[src/rtl/m_gen_pkg.sv]
// rtl/m_gen_pkg.sv - shared constants and BCD helper functions for the BCD modulo counter
package m_gen_pkg;

  localparam int BCD_W      = 4;
  localparam int MAX_DIGITS = 4;
  localparam int VEC_W      = BCD_W * MAX_DIGITS;

  // Decimal integer to packed BCD, nibble 0 = least significant digit; digits above 'digits' are zero
  function automatic logic [VEC_W-1:0] to_bcd(input int value, input int digits);
    logic [VEC_W-1:0] r;
    int               t;
    r = '0;
    t = value;
    for (int i = 0; i < MAX_DIGITS; i++) begin
      if (i < digits) begin
        r[BCD_W*i +: BCD_W] = BCD_W'(t % 10);
      end
      t = t / 10;
    end
    return r;
  endfunction

  // True when every nibble is a legal decimal digit
  function automatic logic bcd_valid(input logic [VEC_W-1:0] vec);
    logic ok;
    ok = 1'b1;
    for (int i = 0; i < MAX_DIGITS; i++) begin
      if (vec[BCD_W*i +: BCD_W] > 4'd9) begin
        ok = 1'b0;
      end
    end
    return ok;
  endfunction

  // a <= b on BCD digits, decided by the most significant differing digit
  function automatic logic bcd_le(input logic [VEC_W-1:0] a, input logic [VEC_W-1:0] b);
    logic le;
    logic decided;
    le      = 1'b1;
    decided = 1'b0;
    for (int i = MAX_DIGITS - 1; i >= 0; i--) begin
      if (!decided && (a[BCD_W*i +: BCD_W] != b[BCD_W*i +: BCD_W])) begin
        le      = (a[BCD_W*i +: BCD_W] < b[BCD_W*i +: BCD_W]);
        decided = 1'b1;
      end
    end
    return le;
  endfunction

endpackage

[src/rtl/m_bcd_digit.sv]
// rtl/m_bcd_digit.sv - single BCD digit increment/decrement step with ripple out
module m_bcd_digit
  import m_gen_pkg::*;
(
  input  logic [BCD_W-1:0] d,
  input  logic             step_in,
  input  logic             up,
  output logic [BCD_W-1:0] d_next,
  output logic             step_out
);

  // Step this digit when the lower digits ripple into it; 9->0 up and 0->9 down ripple onward
  always_comb begin
    d_next   = d;
    step_out = 1'b0;
    if (step_in) begin
      if (up) begin
        if (d == 4'd9) begin
          d_next   = 4'd0;
          step_out = 1'b1;
        end else begin
          d_next = d + 4'd1;
        end
      end else begin
        if (d == 4'd0) begin
          d_next   = 4'd9;
          step_out = 1'b1;
        end else begin
          d_next = d - 4'd1;
        end
      end
    end
  end

endmodule

[src/rtl/m_gen_bcd_cnt.sv]
// rtl/m_gen_bcd_cnt.sv - parametrised N-digit BCD modulo counter with preset and carry/borrow pulses
module m_gen_bcd_cnt
  import m_gen_pkg::*;
#(
  parameter int DIGITS  = 2,
  parameter int MIN_VAL = 0,
  parameter int MAX_VAL = 23
) (
  input  logic                  clk,
  input  logic                  rst,
  input  logic                  en,
  input  logic                  up_dn,
  input  logic                  sat,
  input  logic                  load,
  input  logic [BCD_W*DIGITS-1:0] load_val,
  output logic [BCD_W*DIGITS-1:0] bcd,
  output logic                  carry,
  output logic                  borrow,
  output logic                  load_err,
  output logic                  at_max,
  output logic                  at_min
);

  localparam int W = BCD_W * DIGITS;

  if ((DIGITS < 1) || (DIGITS > MAX_DIGITS) || (MIN_VAL < 0) ||
      (MIN_VAL > MAX_VAL) || (MAX_VAL >= 10**DIGITS)) begin : g_bad_params
    $error("m_gen_bcd_cnt: need 1<=DIGITS<=4 and 0<=MIN_VAL<=MAX_VAL<10**DIGITS");
  end

  localparam logic [VEC_W-1:0] MIN_VEC = to_bcd(MIN_VAL, DIGITS);
  localparam logic [VEC_W-1:0] MAX_VEC = to_bcd(MAX_VAL, DIGITS);
  localparam logic [W-1:0]     MIN_BCD = MIN_VEC[W-1:0];
  localparam logic [W-1:0]     MAX_BCD = MAX_VEC[W-1:0];

  logic [W-1:0]    cnt_q, cnt_d;
  logic            carry_q, carry_d;
  logic            borrow_q, borrow_d;
  logic            load_err_q, load_err_d;

  logic [W-1:0]    stepped;
  logic [DIGITS:0] step;
  logic            at_max_w;
  logic            at_min_w;
  logic            hit_bound;
  logic            load_ok;

  // Ripple chain of digit step units; the least significant digit always steps
  assign step[0] = 1'b1;
  for (genvar g = 0; g < DIGITS; g++) begin : g_digit
    m_bcd_digit u_digit (
      .d        (cnt_q[BCD_W*g +: BCD_W]),
      .step_in  (step[g]),
      .up       (up_dn),
      .d_next   (stepped[BCD_W*g +: BCD_W]),
      .step_out (step[g+1])
    );
  end

  assign at_max_w = (cnt_q == MAX_BCD);
  assign at_min_w = (cnt_q == MIN_BCD);

  // A ripple out of the top digit can only coincide with a bound, so it is treated as one
  assign hit_bound = step[DIGITS] | (up_dn ? at_max_w : at_min_w);

  assign load_ok = bcd_valid(VEC_W'(load_val)) &&
                   bcd_le(MIN_VEC, VEC_W'(load_val)) &&
                   bcd_le(VEC_W'(load_val), MAX_VEC);

  // Next count and pulses: load beats en; pulses default low every cycle
  always_comb begin
    cnt_d      = cnt_q;
    carry_d    = 1'b0;
    borrow_d   = 1'b0;
    load_err_d = 1'b0;
    if (load) begin
      if (load_ok) begin
        cnt_d = load_val;
      end else begin
        load_err_d = 1'b1;
      end
    end else if (en) begin
      if (!hit_bound) begin
        cnt_d = stepped;
      end else if (!sat) begin
        if (up_dn) begin
          cnt_d   = MIN_BCD;
          carry_d = 1'b1;
        end else begin
          cnt_d    = MAX_BCD;
          borrow_d = 1'b1;
        end
      end
    end
  end

  // State registers; reset overrides load and en on the same edge
  always_ff @(posedge clk) begin
    if (rst) begin
      cnt_q      <= MIN_BCD;
      carry_q    <= 1'b0;
      borrow_q   <= 1'b0;
      load_err_q <= 1'b0;
    end else begin
      cnt_q      <= cnt_d;
      carry_q    <= carry_d;
      borrow_q   <= borrow_d;
      load_err_q <= load_err_d;
    end
  end

  assign bcd      = cnt_q;
  assign carry    = carry_q;
  assign borrow   = borrow_q;
  assign load_err = load_err_q;
  assign at_max   = at_max_w;
  assign at_min   = at_min_w;

endmodule

[config.mk]
export PLATFORM = ihp-sg13g2
export DESIGN_NAME = m_gen_bcd_cnt
export DESIGN_NICKNAME = d
export VERILOG_FILES = /design/src/rtl/m_gen_pkg.sv /design/src/rtl/m_bcd_digit.sv /design/src/rtl/m_gen_bcd_cnt.sv
export SDC_FILE = /design/constraint.sdc
export NUM_CORES = 1
export LEC_CHECK = 0
export BUFFER_PORTS_ARGS = -buffer_cell sg13g2_buf_1
export CAP_MARGIN = 0
export CELL_PAD_IN_SITES_DETAIL_PLACEMENT = 1
export CELL_PAD_IN_SITES_GLOBAL_PLACEMENT = 2
export CORE_MARGIN = 20
export CORE_UTILIZATION = 34
export DETAILED_ROUTE_END_ITERATION = 6
export MAX_ROUTING_LAYER = Metal4
export PLACE_DENSITY_LB_ADDON = 0.1
export REMOVE_ABC_BUFFERS = 1
export SYNTH_ARGS = -nofsm -noshare
export SYNTH_HDL_FRONTEND = slang
export SYNTH_SLANG_ARGS = --single-unit
export TNS_END_PERCENT = 10
[constraint.sdc]
create_clock -name clk -period 2.1 [get_ports clk]
set_clock_uncertainty 0.15 [all_clocks]
set_input_delay 0.525 -clock clk [delete_from_list [all_inputs] [get_ports clk]]
set_output_delay 0.525 -clock clk [all_outputs]
set_load 0.05 [all_outputs]
Yosys cells after proc, flatten, opt, wreduce, memory -nomap -nowiden
Index checks and enable logic that the tools add are counted.
- add/sub/neg operators: 4
- $lt $le $gt $ge: 6
- eq/ne operators: 7
- muxes and demuxes: 32
- bitwise operators: 4
- reductions and logical operators: 17
- operators with widths (cell ; number):
    two-way mux 8 bit ; 5
    two-way mux 4 bit ; 7
    two-way mux 1 bit ; 19
    adder 4 x 1 -> 4 bit, second input constant ; 2
    equality test 4 bit, second input constant ; 2
    equality test 8 x 6 -> 1 bit, second input constant ; 1
    > comparator 4 bit, second input constant ; 2
    zero test 4 bit ; 2
    zero test 8 bit ; 1
    < comparator 1 x 4 -> 1 bit, first input constant ; 2
    < comparator 4 x 2 -> 1 bit, second input constant ; 2
    inequality test 4 x 2 -> 1 bit, second input constant ; 2
    nonzero test 4 bit ; 2
    subtractor 4 x 1 -> 4 bit, second input constant ; 2
    two-way mux 6 bit ; 1
    OR reduction 5 bit ; 1
    logical AND 1 bit ; 4
    AND reduction 4 bit ; 1
    inequality test 3 bit, second input constant ; 1
    NOT 1 bit ; 3
    AND reduction 3 bit ; 1
    nonzero test 3 bit ; 1
    zero test 1 bit ; 2
    inequality test 2 x 1 -> 1 bit, second input constant ; 1
    3 further kinds ; 3
- register bits after elaboration: 11
- output and inout bits: 13

Depth between registers and ports, before layout
Gate-level depths: netlist of the first run.
- depth after elaboration: 9
- gate-level depth with buffers: 8
- gate-level depth less buffers: 6

Modules after synthesis
A second synthesis of the first run with hierarchy kept.
- cell total of the unflattened synthesis: 148
- area, all modules: 1992.0 sq um
- by module, submodules not included (module ; times used ; cells an instance ; area each (sq um) ; seq. area each (sq um)):
    m_gen_bcd_cnt ; 1 ; 82 ; 1262.7 ; 538.9
    m_bcd_digit ; 2 ; 33 ; 364.6 ; 0.0

Worst setup path before layout of the first run
OpenSTA, ideal clock, no wires.
- path type: flip-flop to output port
- start point: register cnt_q[5], in the netlist bcd[5]
- end point: output at_min
- data arrival time: 1237 ps
- data required time: 1425 ps
- setup slack: 188 ps
- cell stages (with the launch flop): 4
- path buffers: 1
- path through: dfrbpq_1 > buf_8 > or2_1 > nor4_1
- longest elaborated chain between the ends: 1
- ends and longest elaborated chain (element ; RTL line ; text):
    start, declared ; m_gen_bcd_cnt.sv:36 ; logic [W-1:0] cnt_q, cnt_d;
    start signal, assigned ; m_gen_bcd_cnt.sv:105 ; cnt_q <= cnt_d;
    zero test 8 bit ; m_gen_bcd_cnt.sv:61 ; assign at_min_w = (cnt_q == MIN_BCD);
    end, declared ; m_gen_bcd_cnt.sv:21 ; output logic at_min
No other way between the ends.

Final worst setup path of the first run
- start point: input up_dn
- end point: register cnt_q[5], in the netlist bcd[5]
- longest elaborated chain between the ends: 6
- elaborated cells between the ends (all ways): 15
- classes of those cells: eq/ne: 1; mux: 11; bitwise: 1; reduce/logical: 2
- ends and longest elaborated chain (element ; RTL line ; text):
    start, declared ; m_gen_bcd_cnt.sv:12 ; input logic up_dn,
    two-way mux 1 bit ; m_bcd_digit.sv:17 ; if (up) begin
    two-way mux 1 bit ; m_bcd_digit.sv:16 ; if (step_in) begin
    OR 1 bit ; m_gen_bcd_cnt.sv:64 ; assign hit_bound = step[DIGITS] | (up_dn ? at_max_w : at_min_w);
    two-way mux 8 bit ; m_gen_bcd_cnt.sv:83 ; if (!hit_bound) begin
    two-way mux 8 bit ; m_gen_bcd_cnt.sv:82 ; end else if (en) begin
    two-way mux 8 bit ; m_gen_bcd_cnt.sv:76 ; if (load) begin
Several ways; a longest one is shown, not always the timed one. The select of a mux whose other input is x is not followed.
A chain may end at the register's enable or synchronous reset.

==> flow_summary_export.csv, run 1 <==
group,metric,value,unit
clock_tree,cts_setup_buffers,0,
detailed_routing,vias,1114,
floorplan,io_pins,27,
global_route,overflow,0,
floorplan,initial_core_util,0.3576,
yosys,synthTopCellsByArea,"dfrbpq_1 28%, buf_8 6.2%, a221oi_1 6.1%, nand2b_1 5.2%, nor3_1 4.7%",
sta,slew_headroom,0.8547,
place,gp_congestion,0.6095,
power_and_ir_drop,power.internal,0.0004238,W
floorplan,die_h,115.0,µm
setup_path,cp-end-kind,"register",
setup_path,critPathMostFrequentCell,"buf_1",
finish,design_area,2159,µm²
job,drv_cap,0,
yosys,synthXorXnorAreaFrac,0.02279,
sta,holdWs,246.6,ps
setup_path,critical_path.top_delay_family,"buffers and inverters",
clock_tree,clk_latency,170,ps
finish,diodes,0,
detailed_routing,drt-initial-drc-count,63,
detailed_routing,wl_per_cell,24.90,µm
power_and_ir_drop,leakagePower,186.6,nW
clock_tree,cts.sinks,11,
yosys,synth.mux.area_fraction,0.03894,
floorplan,num_tap_cells,0,
sta,fmax,0.5485,GHz
detailed_routing,drt_first_pass_iters,4,
setup_path,crit_cells,9,
yosys,syn-cell-area,1911,µm²
power_and_ir_drop,power_switching,0.0001769,W
detailed_routing,metal4_length,65,µm
global_route,grt_max_degree,9,
setup_path,cp.arrival,1730,ps
detailed_routing,wl_metal3,1881,µm
global_route,grt_pass1_vias,1114,
clock_tree,cts_made_buffers,3,
setup_path,worstPathRequired,2010,ps
place,placed_area,2110,µm²
setup_path,slowest_stage,"buf_1",
power_and_ir_drop,vdd_ir_drop_max,11.72,mV
sta,fin_crit_sh,0.8682,
yosys,syn_inst,143,
finish,syn2layout_area_growth,13.01,%
yosys,synth.distinct_cells,31,
power_and_ir_drop,power_density,278.3,nW/µm²
yosys,synth_common_cells,"11 x dfrbpq_1, 11 x nand2b_1, 11 x nor2_1, 10 x nor3_1, 9 x a21oi_1",
setup_path,path_cells,"buf_1, buf_1, buf_1, and2_1, a221oi_1, a21oi_1, nand3_1, a221oi_1, mux2_2",
yosys,synth_comb_area_leader,"simple AND/OR/NAND/NOR gates",
yosys,synth_seq_cells,11,
floorplan,core_area,5343,µm²
setup_path,start_kind,"input pin",
clock_tree,cts_buffer_depth,2,
power_and_ir_drop,combPwrFrac,0.311,
min_path,hold_class,"register to register",
setup_path,critPathKind,"input pin to register",
min_path,hold_path_depth,2,
setup_path,path_max_fanout,8,
sta,rsz0062_at_grt,"false",
setup_path,rr_worst_depth,6,
sta,drv_slew,0,
global_route,antenna_found_initial,0,
power_and_ir_drop,p_seq_frac,0.524,
global_route,grt_pass1_wl,7329,µm
clock_tree,root_buffer,"buf_4",
detailed_routing,drc,0,
setup_path,path_buf_inv,3,
run_status,outcome,"complete, no violations",
setup_path,slowest_delay,180,ps
finish,drive_above_1_share,0.04301,
power_and_ir_drop,pwr-share-clk,0.165,
clock_tree,cts.repair.resized,0,
sta,drv_fanout,0,
yosys,synth_compound_area_frac,0.2041,
power_and_ir_drop,switching_share,0.2944,
detailed_routing,drt-vias-per-instance,5.989,
clock_tree,cts_hold_buf,0,
yosys,ys.warnings.count,1,
sta,period_needed,1823,ps
clock_tree,htree_num_levels,1,
place,portBuffers,26,
floorplan,dieWidth,115.0,µm
yosys,yosys.area.top_type,"dfrbpq_1",
yosys,synth_top_cell_area_share,0.2821,
floorplan,design.die.area,13220,µm²
clock_tree,clk_pin_slew,40,ps
global_route,grt_use_total,0.07059,
sta,tns,0,ps
finish,layout.nets,201,
yosys,synth.yosys.seq_area_share,0.2821,
finish,n_fill_cell,418,
yosys,syn_area_per_cell,13.36,µm²
detailed_routing,postRouteAntennaNets,0,
sta,hold_violations,0,
place,dp_hpwl,3872,µm
detailed_routing,wl,4631,µm
yosys,synth_simple_gate_area_frac,0.3400,
floorplan,rows,19,
yosys,yosys_most_used_dff,"dfrbpq_1",
sta,worstMarginPinSlew,364.2,ps
detailed_routing,wl_metal2,2684,µm
clock_tree,cts_tree,"built",
sta,setup_viol,0,
area by class of cell:
class                   count  area, µm²  share of cell area
repair buffers             40      290.3              0.1345
flip-flops and latches     11      538.9              0.2496
tie cells                  11      79.83             0.03697
clock buffers               3      43.55             0.02017
inverters                   8      43.55             0.02017
multi-input cells         112       1158              0.5361
clock inverters             1      5.443            0.002521
final timing paths:
| kind | slack, ps | start | end |
|---|---|---|---|
| worst max-delay path | 280 | up_dn | bcd[5] |
| worst min-delay path | 250 | bcd[1] | bcd[1] |
| worst max register to register | 510 | bcd[7] | bcd[4] |
| worst min register to register | 250 | bcd[1] | bcd[1] |
stage by stage:
stage | util | power, W | setup slack, ps | std cells
finish | 0.4041 | 0.0006009 | 276.8 | 186
global route | 0.4041 | 0.0006344 | 152.6 | 186
CTS | 0.4041 | 0.0006069 | 272.6 | 186
detailed placement | 0.3949 | 0.0005061 | 96.36 | 182
global placement | 0.3949 | 0.0005030 | 99.47 | 182
floorplan | - | 0.0004456 | 152.9 | 142
state kept, by name, summed over array words and instances, names as in the netlist:
signal / flops
load_err: 1
carry: 1
bcd: 8
borrow: 1
worst register-to-register path, delay by kind of cell (launching register included):
kind,cells,stage delay [ps]
AND/OR/NAND/NOR,3,420
AO/OA/AOI/OAI,2,430
flip-flops,1,240
multiplexers,1,230
cell families after synthesis:
family | after synthesis
AOI/OAI and AO/OA | 35
xor gates and xnor gates | 3
buffers and inverters | 19
DFF | 11
muxes | 4
other | 1
and+or+nand+nor | 70
per-layer routing:
| layer | global-route usage | vias to the layer above | share of wire |
|---|---|---|---|
| Metal5 | - | - | 0 |
| Metal4 | 0 | 0 | 0.014 |
| Metal3 | 0.07554 | 22 | 0.41 |
| Metal2 | 0.1347 | 497 | 0.58 |
| Metal1 | - | 595 | - |
power by group through the flow:
stage                     clock network [W]  registers, W  logic [W]
after detailed placement                  0      0.000319   0.000187
after global placement                    0      0.000319   0.000184
after global routing               0.000111      0.000317   0.000207
after floorplan                           0      0.000345   0.000100
after CTS                          0.000103      0.000315   0.000188
final                             0.0000990      0.000315   0.000187
layout by cell type, fill, tap and decap left out, types with 2 or more instances in the layout:
cell       n
dfrbpq_1  11
nand2b_1  11
o21ai_1    8
or3_1      4
nor2_1    11
nand2_1    7
buf_1     40
nand3b_1   2
a221oi_1   8
inv_1      9
nor2b_1    3
and2_1     4
nor3_1    10
a21oi_1    9
a22oi_1    5
nor4_1     2
tiehi     11
buf_4      3
or2_1      4
xnor2_1    3
nand3_1    7
a21o_1     4
mux2_1     3
No activity file was read; power rests on OpenSTA's default activity.
==> run 2: changes to the inputs <==
==> constraint.sdc (replaced) <==
create_clock -name clk -period 2.1 [get_ports clk]
set_clock_uncertainty 0.15 [all_clocks]
set_input_delay 0.525 -clock clk [delete_from_list [all_inputs] [get_ports clk]]
set_output_delay 0.525 -clock clk [all_outputs]
set_load 0.01 [all_outputs]
==> flow_summary_export.csv, run 2 (synthesized netlist as in run 1, its figures left out) <==
group,metric,value,unit
detailed_routing,wl_per_cell,24.49,µm
floorplan,core_area,5343,µm²
sta,drv_fanout,0,
clock_tree,clk_latency,170,ps
place,placed_area,2103,µm²
clock_tree,cts.repair.resized,0,
power_and_ir_drop,leakagePower,184.5,nW
global_route,antenna_found_initial,0,
floorplan,io_pins,27,
power_and_ir_drop,vdd_ir_drop_max,2.446,mV
global_route,overflow,0,
finish,design_area,2152,µm²
setup_path,cp.arrival,1700,ps
clock_tree,cts_made_buffers,3,
finish,drive_above_1_share,0.04324,
setup_path,path_max_fanout,8,
sta,hold_violations,0,
sta,period_needed,1791,ps
global_route,grt_pass1_wl,7488,µm
floorplan,num_tap_cells,0,
setup_path,critPathKind,"input pin to register",
sta,slew_headroom,0.8704,
clock_tree,cts_tree,"built",
place,dp_hpwl,3785,µm
finish,syn2layout_area_growth,12.63,%
floorplan,initial_core_util,0.3576,
global_route,grt_pass1_vias,1184,
detailed_routing,drc,0,
sta,fin_crit_sh,0.8529,
floorplan,dieWidth,115.0,µm
detailed_routing,vias,1069,
finish,layout.nets,200,
sta,setup_viol,0,
global_route,grt_max_degree,9,
clock_tree,root_buffer,"buf_4",
clock_tree,cts_hold_buf,0,
setup_path,start_kind,"input pin",
job,drv_cap,0,
clock_tree,cts_setup_buffers,0,
detailed_routing,wl,4531,µm
setup_path,r2r_start,"bcd[3]",
setup_path,rrSetupSlack,510,ps
setup_path,r2r_end,"bcd[4]",
finish,final_cell_mix,"39 x buf_1, 11 x nand2b_1, 11 x nor2_1, 11 x dfrbpq_1, 11 x tiehi",
setup_path,cp-end-kind,"register",
sta,drv_slew,0,
place,portBuffers,26,
sta,rsz0062_at_grt,"false",
sta,worstMarginPinSlew,325.0,ps
place,dp_cells,181,
floorplan,die_h,115.0,µm
power_and_ir_drop,power_density,267.3,nW/µm²
sta,setup_slack,309.0,ps
finish,final_cells,185,
place,post-place-ws,126.5,ps
floorplan,rows,19,
clock_tree,cts.sinks,11,
floorplan,design.die.area,13220,µm²
run_status,outcome,"complete, no violations",
setup_path,worstPathRequired,2010,ps
sta,tns,0,ps
setup_path,cp-endpoint,"bcd[5]",
finish,largest_reg_flops,8,
clock_tree,htree_num_levels,1,
setup_path,rr_worst_depth,6,
finish,mostFrequentLayoutCell,"buf_1",
sta,fmax,0.5583,GHz
setup_path,cp-startpoint,"up_dn",
global_route,grt_use_total,0.07104,
clock_tree,clk_pin_slew,50,ps
power_and_ir_drop,power,0.0005751,W
detailed_routing,postRouteAntennaNets,0,
detailed_routing,drt_first_pass_iters,4,
clock_tree,cts_buffer_depth,2,
detailed_routing,drt-initial-drc-count,39,
detailed_routing,drt-vias-per-instance,5.778,
finish,diodes,0,
min_path,hold_class,"register to register",
place,gp_congestion,0.6079,
-- run 2: metal layers --
metal | part of all wire | GRT usage | routed length, µm | vias up
Metal1 | - | - | - | 591
Metal2 | 0.56 | 0.1294 | 2527 | 469
Metal3 | 0.43 | 0.08061 | 1950 | 9
Metal4 | 0.012 | 0 | 53 | 0
Metal5 | 0 | - | 0 | -
-- run 2: worst max-delay path, stage by stage --
cell and delay (ps):
buf_1 110, buf_1 150, buf_1 180, and2_1 140
a221oi_1 80, a21oi_1 110, nand3_1 100, a221oi_1 160
mux2_2 140
-- run 2: area by class of cell --
class                      instances  area, µm²
timing repair buffer              39      283.0
multi-input combinational        112       1158
sequential                        11      538.9
clock buffer                       3      43.55
tie                               11      79.83
fill                             425       3192
inverter                           8      43.55
clock inverter                     1      5.443
-- run 2: worst min-delay path by stage --
stage                         to  cells past startpoint  startpoint  slack, ps
after CTS                 bcd[1]                      2      bcd[1]        200
after detailed placement  bcd[1]                      2      bcd[1]        190
after global routing      bcd[1]                      2      bcd[1]        240
after global placement    bcd[1]                      2      bcd[1]        170
final                     bcd[1]                      2      bcd[1]        200
after floorplan           bcd[1]                      2      bcd[1]        230
-- run 2: where the power goes --
part,internal (W),total (W),switching [W]
Sequential,0.000301,0.000314,0.0000132
Clock,0.0000541,0.000104,0.0000495
Combinational,0.0000679,0.000157,0.0000894
-- run 2: stage by stage --
stage	utilization	hold WS, ps
global route	0.4027	235.4
finish	0.4027	197.5
CTS	0.4027	202.0
floorplan	-	229.1
global placement	0.3935	171.0
detailed placement	0.3935	188.8
==> run 3: changes to the inputs <==
--- a/config.mk
+++ b/config.mk
@@ -10,8 +10,9 @@
 export CELL_PAD_IN_SITES_DETAIL_PLACEMENT = 1
 export CELL_PAD_IN_SITES_GLOBAL_PLACEMENT = 2
 export CORE_MARGIN = 20
-export CORE_UTILIZATION = 34
+export CORE_UTILIZATION = 35
 export DETAILED_ROUTE_END_ITERATION = 6
+export GPL_TIMING_DRIVEN = 0
 export MAX_ROUTING_LAYER = Metal4
 export PLACE_DENSITY_LB_ADDON = 0.1
 export REMOVE_ABC_BUFFERS = 1
==> constraint.sdc (replaced) <==
create_clock -name clk -period 2.2 [get_ports clk]
set_clock_uncertainty 0.15 [all_clocks]
set_input_delay 0.55 -clock clk [delete_from_list [all_inputs] [get_ports clk]]
set_output_delay 0.55 -clock clk [all_outputs]
set_load 0.01 [all_outputs]
==> flow_summary_export.csv, run 3 (synthesized netlist as in run 1, its figures left out) <==
group,metric,value,unit
place,post-place-ws,-206.5,ps
global_route,grt_max_degree,9,
detailed_routing,postRouteAntennaNets,0,
sta,hold_violations,0,
sta,setup_viol,0,
detailed_routing,drc,0,
clock_tree,clk_latency,170,ps
detailed_routing,wl,4641,µm
sta,tns,0,ps
finish,n_fill_cell,398,
clock_tree,cts_made_buffers,3,
detailed_routing,wl_per_cell,24.05,µm
sta,fin_crit_sh,0.9236,
place,dp_hpwl,3850,µm
min_path,hold_path_depth,2,
sta,holdWs,189.8,ps
detailed_routing,metal4_length,61,µm
detailed_routing,wl_metal2,2596,µm
detailed_routing,drt-initial-drc-count,59,
sta,worstMarginPinSlew,303.1,ps
sta,slew_headroom,0.8791,
global_route,antenna_found_initial,0,
clock_tree,clk_pin_slew,50,ps
setup_path,cp.arrival,1940,ps
power_and_ir_drop,combPwrFrac,0.294,
sta,rsz0062_at_grt,"false",
global_route,grt_use_total,0.07260,
clock_tree,cts_tree,"built",
power_and_ir_drop,pwr-share-clk,0.181,
setup_path,rrSetupSlack,430,ps
clock_tree,htree_num_levels,1,
job,drv_cap,0,
global_route,overflow,0,
floorplan,dieWidth,113.9,µm
detailed_routing,drt-vias-per-instance,5.710,
floorplan,rows,18,
power_and_ir_drop,p_seq_frac,0.525,
sta,drv_fanout,0,
floorplan,core_area,4997,µm²
setup_path,cp-end-kind,"register",
global_route,grt_pass1_vias,1173,
sta,period_needed,2032,ps
min_path,hold_class,"register to register",
detailed_routing,wl_metal3,1984,µm
floorplan,design.die.area,12970,µm²
clock_tree,cts.sinks,11,
power_and_ir_drop,power_switching,0.0001477,W
finish,final_cell_mix,"45 x buf_1, 11 x nand2b_1, 11 x nor2_1, 11 x dfrbpq_1, 11 x tiehi",
finish,diodes,0,
finish,largest_reg_flops,8,
detailed_routing,drt_first_pass_iters,4,
place,gp_congestion,0.6184,
setup_path,rr_worst_depth,9,
power_and_ir_drop,vdd_ir_drop_max,6.231,mV
sta,fmax,0.4921,GHz
clock_tree,root_buffer,"buf_4",
floorplan,initial_core_util,0.3824,
global_route,grt_pass1_wl,7473,µm
place,portBuffers,26,
power_and_ir_drop,leakagePower,159.0,nW
setup_path,path_max_fanout,8,
power_and_ir_drop,power_density,250.9,nW/µm²
floorplan,num_tap_cells,0,
clock_tree,cts_buffer_depth,2,
finish,drive_above_1_share,0.05181,
setup_path,start_kind,"input pin",
floorplan,io_pins,27,
setup_path,critPathKind,"input pin to register",
run_status,outcome,"complete, no violations",
finish,layout.nets,208,
finish,syn2layout_area_growth,15.86,%
finish,mostFrequentLayoutCell,"buf_1",
detailed_routing,vias,1102,
floorplan,die_h,113.9,µm
sta,setup_slack,168.1,ps
power_and_ir_drop,power.internal,0.0004075,W
sta,drv_slew,0,
setup_path,worstPathRequired,2110,ps
power_and_ir_drop,switching_share,0.2660,
[run 3: area by class of cell]
class / count / area [µm²] / share of cell area
tie cells: 11 / 79.83 / 0.03607
flip-flops and latches: 11 / 538.9 / 0.2434
repair buffers: 47 / 344.7 / 0.1557
clock inverters: 1 / 5.443 / 0.002459
inverters: 8 / 43.55 / 0.01967
clock buffers: 3 / 43.55 / 0.01967
multi-input cells: 112 / 1158 / 0.5229
[run 3: timing repair]
item,4_1_cts,5_1_grt
setup buffers,1,0
endpoints found under the setup margin,2,3
pin swaps,1,0
gates resized for setup,0,1
hold buffers,0,0
cloned,0,0
[run 3: power by group through the flow]
stage               sequential [W]  combinational [W]  clock (W)
floorplan                 0.000310          0.0000880          0
global placement          0.000314           0.000129          0
detailed placement        0.000296           0.000162          0
CTS                       0.000292           0.000164   0.000104
global route              0.000292           0.000186   0.000114
finish                    0.000292           0.000163   0.000100
[run 3: critical path: stages]
cell and delay, ps:
buf_1 50, buf_1 120, buf_1 170, buf_2 160, nand3_1 100, a21oi_1 130, a221oi_1 160, o21ai_1 120
buf_2 140, mux2_1 180, nor2_1 50
[run 3: worst paths after layout]
kind	start	end
min reg2reg	bcd[1]	bcd[1]
max reg2reg	bcd[0]	bcd[4]
max	up_dn	bcd[4]
min	bcd[1]	bcd[1]
[run 3: per-stage QoR]
step,area (µm²),power [W],util,instances
after global placement,2009,0.0004428,0.4020,168
final,2214,0.0005554,0.4430,193
after global routing,2214,0.0005918,0.4430,193
after CTS,2212,0.0005597,0.4426,193
after floorplan,1820,0.0003981,-,142
after detailed placement,2154,0.0004580,0.4310,188
[run 3: metal layers]
metal | vias up | share of wire | GRT usage
Metal5 | - | 0 | -
Metal4 | 0 | 0.013 | 0
Metal2 | 477 | 0.56 | 0.1356
Metal3 | 18 | 0.43 | 0.07982
Metal1 | 607 | - | -
